## src/rtl/bus_arbiter.sv

```systemverilog
// Two-master arbiter for the single system bus port: core (master 0) and debug SBA (master 1).
// Round-robin per-transaction grant, debug bus lock, registered slave request and response timeout.
module bus_arbiter #(
   parameter int AddrWidth     = 32,
   parameter int DataWidth     = 32,
   parameter int TimeoutCycles = 1024
) (
   input  logic                   clk,
   input  logic                   rst,
   input  logic                   core_req,
   input  logic                   core_wr,
   input  logic [AddrWidth-1:0]   core_addr,
   input  logic [DataWidth-1:0]   core_wdata,
   input  logic [DataWidth/8-1:0] core_be,
   output logic [DataWidth-1:0]   core_rdata,
   output logic                   core_ack,
   output logic                   core_err,
   input  logic                   dbg_req,
   input  logic                   dbg_wr,
   input  logic [AddrWidth-1:0]   dbg_addr,
   input  logic [DataWidth-1:0]   dbg_wdata,
   input  logic [DataWidth/8-1:0] dbg_be,
   input  logic                   dbg_lock,
   output logic [DataWidth-1:0]   dbg_rdata,
   output logic                   dbg_ack,
   output logic                   dbg_err,
   output logic                   s_req,
   output logic                   s_wr,
   output logic [AddrWidth-1:0]   s_addr,
   output logic [DataWidth-1:0]   s_wdata,
   output logic [DataWidth/8-1:0] s_be,
   input  logic [DataWidth-1:0]   s_rdata,
   input  logic                   s_ack,
   input  logic                   s_err,
   output logic                   owner_dbg,
   output logic                   timeout
);

   localparam int CntWidth = (TimeoutCycles > 1) ? $clog2(TimeoutCycles) : 1;
   localparam logic [CntWidth-1:0] CntLast =
      CntWidth'((TimeoutCycles > 0) ? TimeoutCycles - 1 : 0);

   typedef enum logic {
      IDLE = 1'b0,
      BUSY = 1'b1
   } state_t;

   state_t                 state_q, state_d;
   logic                   owner_q, owner_d;       // 1 = dbg
   logic                   last_owner_q, last_owner_d;
   logic [CntWidth-1:0]    cnt_q, cnt_d;
   logic                   s_wr_q, s_wr_d;
   logic [AddrWidth-1:0]   s_addr_q, s_addr_d;
   logic [DataWidth-1:0]   s_wdata_q, s_wdata_d;
   logic [DataWidth/8-1:0] s_be_q, s_be_d;
   logic [DataWidth-1:0]   core_rdata_q, core_rdata_d;
   logic [DataWidth-1:0]   dbg_rdata_q, dbg_rdata_d;

   logic busy, resp, expire, done_ok, done_err;
   logic core_elig, dbg_elig, grant_dbg;

   // A locked bus with dbg as last owner keeps core out of arbitration entirely.
   assign core_elig = core_req & ~(dbg_lock & last_owner_q);
   assign dbg_elig  = dbg_req;
   assign grant_dbg = dbg_elig & (~core_elig | ~last_owner_q);

   assign busy   = (state_q == BUSY);
   assign resp   = busy & (s_ack | s_err);
   assign expire = busy & ~resp & (TimeoutCycles != 0) & (cnt_q == CntLast);

   // Responses seen while reset is asserted are discarded.
   assign done_ok  = busy & s_ack & ~s_err & ~rst;
   assign done_err = busy & (s_err | expire) & ~rst;

   assign core_ack  = done_ok  & ~owner_q;
   assign core_err  = done_err & ~owner_q;
   assign dbg_ack   = done_ok  &  owner_q;
   assign dbg_err   = done_err &  owner_q;
   assign timeout   = expire & ~rst;

   assign core_rdata = (resp & ~owner_q & ~rst) ? s_rdata : core_rdata_q;
   assign dbg_rdata  = (resp &  owner_q & ~rst) ? s_rdata : dbg_rdata_q;

   assign owner_dbg = (busy & owner_q) | (dbg_lock & last_owner_q);

   assign s_req   = busy;
   assign s_wr    = s_wr_q;
   assign s_addr  = s_addr_q;
   assign s_wdata = s_wdata_q;
   assign s_be    = s_be_q;

   always_comb begin
      state_d      = state_q;
      owner_d      = owner_q;
      last_owner_d = last_owner_q;
      cnt_d        = cnt_q;
      s_wr_d       = s_wr_q;
      s_addr_d     = s_addr_q;
      s_wdata_d    = s_wdata_q;
      s_be_d       = s_be_q;
      core_rdata_d = core_rdata_q;
      dbg_rdata_d  = dbg_rdata_q;
      case (state_q)
         IDLE: begin
            if (core_elig | dbg_elig) begin
               state_d      = BUSY;
               owner_d      = grant_dbg;
               last_owner_d = grant_dbg;
               cnt_d        = '0;
               s_wr_d       = grant_dbg ? dbg_wr    : core_wr;
               s_addr_d     = grant_dbg ? dbg_addr  : core_addr;
               s_wdata_d    = grant_dbg ? dbg_wdata : core_wdata;
               s_be_d       = grant_dbg ? dbg_be    : core_be;
            end
         end
         BUSY: begin
            if (resp | expire) begin
               state_d = IDLE;
               cnt_d   = '0;
               if (resp && owner_q)  dbg_rdata_d  = s_rdata;
               if (resp && !owner_q) core_rdata_d = s_rdata;
            end else begin
               cnt_d = cnt_q + 1'b1;
            end
         end
         default: state_d = IDLE;
      endcase
   end

   always_ff @(posedge clk) begin
      if (rst) begin
         state_q      <= IDLE;
         owner_q      <= 1'b0;
         last_owner_q <= 1'b0;
         cnt_q        <= '0;
         s_wr_q       <= 1'b0;
         s_addr_q     <= '0;
         s_wdata_q    <= '0;
         s_be_q       <= '0;
         core_rdata_q <= '0;
         dbg_rdata_q  <= '0;
      end else begin
         state_q      <= state_d;
         owner_q      <= owner_d;
         last_owner_q <= last_owner_d;
         cnt_q        <= cnt_d;
         s_wr_q       <= s_wr_d;
         s_addr_q     <= s_addr_d;
         s_wdata_q    <= s_wdata_d;
         s_be_q       <= s_be_d;
         core_rdata_q <= core_rdata_d;
         dbg_rdata_q  <= dbg_rdata_d;
      end
   end

endmodule

```

## config.mk

```make
export PLATFORM = asap7
export DESIGN_NAME = bus_arbiter
export DESIGN_NICKNAME = d
export VERILOG_FILES = /design/src/rtl/bus_arbiter.sv
export SDC_FILE = /design/constraint.sdc
export NUM_CORES = 1
export LEC_CHECK = 0
export BUFFER_PORTS_ARGS = -buffer_cell BUFx3_ASAP7_75t_R
export CORE_MARGIN = 1
export CORE_UTILIZATION = 25
export CORNER = TC
export DETAILED_ROUTE_END_ITERATION = 7
export MAX_ROUTING_LAYER = M5
export PLACE_DENSITY = 0.53
export SYNTH_ARGS = -nofsm -noshare
export SYNTH_HDL_FRONTEND = slang
export SYNTH_SLANG_ARGS = --single-unit
export TNS_END_PERCENT = 5
```

## constraint.sdc

```tcl
# times in ps, capacitances in fF
create_clock -name clk -period 480 [get_ports clk]
set_clock_uncertainty 15 [all_clocks]
set_input_delay 120 -clock clk [delete_from_list [all_inputs] [get_ports clk]]
set_output_delay 120 -clock clk [all_outputs]
set_load 1 [all_outputs]
```

==> flow_metrics.tcl <==
set metrics [dict create \
    die_width_um 22.8 \
    p_int_mw 0.828 \
    combPwrFrac_pct 23.2 \
    finalSetupViolations 0 \
    grt_pass1_vias 8238 \
    dieHeight_um 22.8 \
    worstSkewPairLatency_ps 84 \
    final_layout_size_suffix_gt1_share_pct 56.2 \
    syn_to_final_growth_pct 32.7 \
    tightestPinTransition_ps 202 \
    synth_area_um2 108 \
    fmax_mhz 2090 \
    grt_pass1_wl_um 4380 \
    syn_inst 888 \
    fin_crit_sh_pct 99.5 \
    p_clk_share_pct 38.3 \
    final_core_util_pct 33.7 \
    wl_um 2880 \
    whs_ps 38.6 \
    layout_commonest_cell "BUFx3" \
    cp_max_fo 32 \
    setup.worst_path.class "flop to output pin" \
    power.switching_mw 0.269 \
    layout_common_cells "328 x BUFx3, 144 x DFFHQNx1, 134 x NAND2x1" \
    slew_viol_final 0 \
    core_um2 426 \
    p_leak_nw 144 \
    path_clk_slew_ps 16 \
    drc 0 \
    postRouteAntennaNets 0 \
    finalWorstSetupSlack_ps 2.63 \
    cp-end-kind "output pin" \
    finalHoldViolCount 0 \
    track_usage_pct 8.78 \
    hp-class "primary input to flop" \
    crit_required_ps 345 \
    switching_share_pct 24.5 \
    dr.pass1.iters 4 \
    clock_sinks 145 \
    tns_ps 0 \
    power_density_nw_per_um2 7660 \
    cp_slowest_stage_delay_ps 68 \
    cts_hold_buf 0 \
    peakVddDrop_mv 2.65 \
    place_congestion 0.600 \
    slew_headroom_pct 36.9 \
    fillers 2076 \
    vias_per_cell 6.42 \
    ys_seq_area_share_pct 39.2 \
    pre_cts_slack_ps 15.2 \
    hpwl_um 2180 \
    crit_top_cell "BUFx3" \
    synth_fp_nets 1065 \
    synthDistinctLibCells 28 \
    cts_tree "built" \
    n_antenna_cell 0 \
    fin_nets 1349 \
    fp.dieArea_um2 519 \
    seqPwrFrac_pct 38.5 \
    crit_family "simple AND/OR/NAND/NOR gates" \
    cp_cell_sequence "BUFx3, OR4x1, BUFx6f, OR2x2, OA21x2, BUFx3" \
    htree_levels 4 \
    slowest_stage "DFFHQNx2" \
    cap_violations 0 \
    rsz0062_at_grt "no" \
    cts-root-buf "BUFx4" \
    initial_core_util_pct 25.4 \
    wl_per_cell_um 2.15 \
    io_pins 317 \
    crit_arrival_ps 342 \
    grt_overflow 0 \
    syn_area_per_cell_um2 0.122 \
    synth-seq-cells 145 \
    cts_made_buffers 17 \
    crit_buf_inv 3 \
    yosys_warnings 1 \
    clock_path_buffers 2 \
    design_area_um2 143 \
    timing.final.crit_period_ps 477 \
    cp-start-kind "flop" \
    portBuffers 316 \
    rows 76 \
    drt_iter0_markers 230 \
    placed_cell_area_um2 136 \
    grt_max_degree 65 \
    status "finished clean" \
    vias 8577 \
]
[stage by stage]
stage,std cells,power [mW]
after floorplan,888,0.591
after global placement,1302,0.688
after detailed placement,1302,0.688
after CTS,1336,1.11
after global routing,1336,1.13
final,1336,1.10
[cells in the mapped netlist]
cell	instances	area [um^2]
OR2x4	1	0.117
AND2x2	75	6.56
BUFx6f	1	0.146
OA211x2	106	12.4
OR3x1	5	0.437
INVx2	2	0.117
OR3x2	1	0.102
OR4x1	2	0.204
AO22x1	1	0.131
AND3x1	4	0.350
OA21x2	66	6.74
NOR2x1	3	0.262
BUFx2	56	4.08
OR2x2	36	3.15
NAND2x1	134	11.7
BUFx12f	3	0.787
AO21x2	1	0.102
INVx1	110	4.81
XOR2x2	2	0.321
OAI21x1	10	1.17
AO32x1	32	3.73
BUFx3	14	1.22
DFFHQNx1	145	42.3
AO21x1	73	6.39
XNOR2x2	1	0.160
NAND2x2	1	0.146
AND4x1	1	0.102
OR5x1	2	0.233
[registers in the layout, indices dropped and copies added (netlist names)]
register,cells
s_wdata,32
dbg_rdata_q,32
s_addr,32
cnt_q,10
s_be,4
last_owner_q,1
s_req,1
s_wr,1
core_rdata_q,32
[layer usage]
metal  GRT usage [%]  vias up  routed length (um)
M7                 -        -                   0
M6                 -        0                   0
M5              2.56        0                 156
M4              4.02      156                 352
M3              11.3      494                1150
M2              15.6     4389                1220
M1                 -     3538                   -
[layout make-up]
type                    instances  area [um^2]  area share, %
repair buffers                339         30.5           21.3
clock inverters                 1        0.102         0.0713
multi-input cells             557         54.6           38.1
flip-flops and latches        145         42.3           29.5
inverters                     112         4.94           3.45
well taps                     152         4.43           3.09
clock buffers                  30         6.37           4.45
[power by group through the flow]
stage / logic [mW] / registers, mW / clock network (mW)
floorplan: 0.160 / 0.431 / 0
global placement: 0.254 / 0.434 / 0
finish: 0.255 / 0.422 / 0.420
CTS: 0.257 / 0.422 / 0.429
detailed placement: 0.255 / 0.434 / 0
global route: 0.270 / 0.423 / 0.439
[timing repair]
action,4_1_cts,5_1_grt
resized for setup,1,4
cloned,0,0
endpoints found under the setup margin,59,25
setup buffers,3,0
[kinds of logic after synthesis]
| family | count (synthesis) | share of synthesized area, % |
|---|---|---|
| AOI/OAI and AO/OA | 289 | 28.4 |
| DFF | 145 | 39.2 |
| and+or+nand+nor | 265 | 21.7 |
| xor gates and xnor gates | 3 | 0.446 |
| buffers and inverters | 186 | 10.3 |
[path summary, 6_finish.rpt]
kind	from	end	slack, ps	cells after the start
min reg2reg	cnt_q[4]$_SDFFE_PP0P_	cnt_q[4]$_SDFFE_PP0P_	51	2
max	s_req$_SDFF_PP0_	dbg_rdata[6]	3	6
min	rst	s_req$_SDFF_PP0_	39	2
max reg2reg	last_owner_q$_SDFFE_PP0P_	s_wdata[8]$_SDFFE_PP0P_	152	7
(Power assumes the default switching activity.)
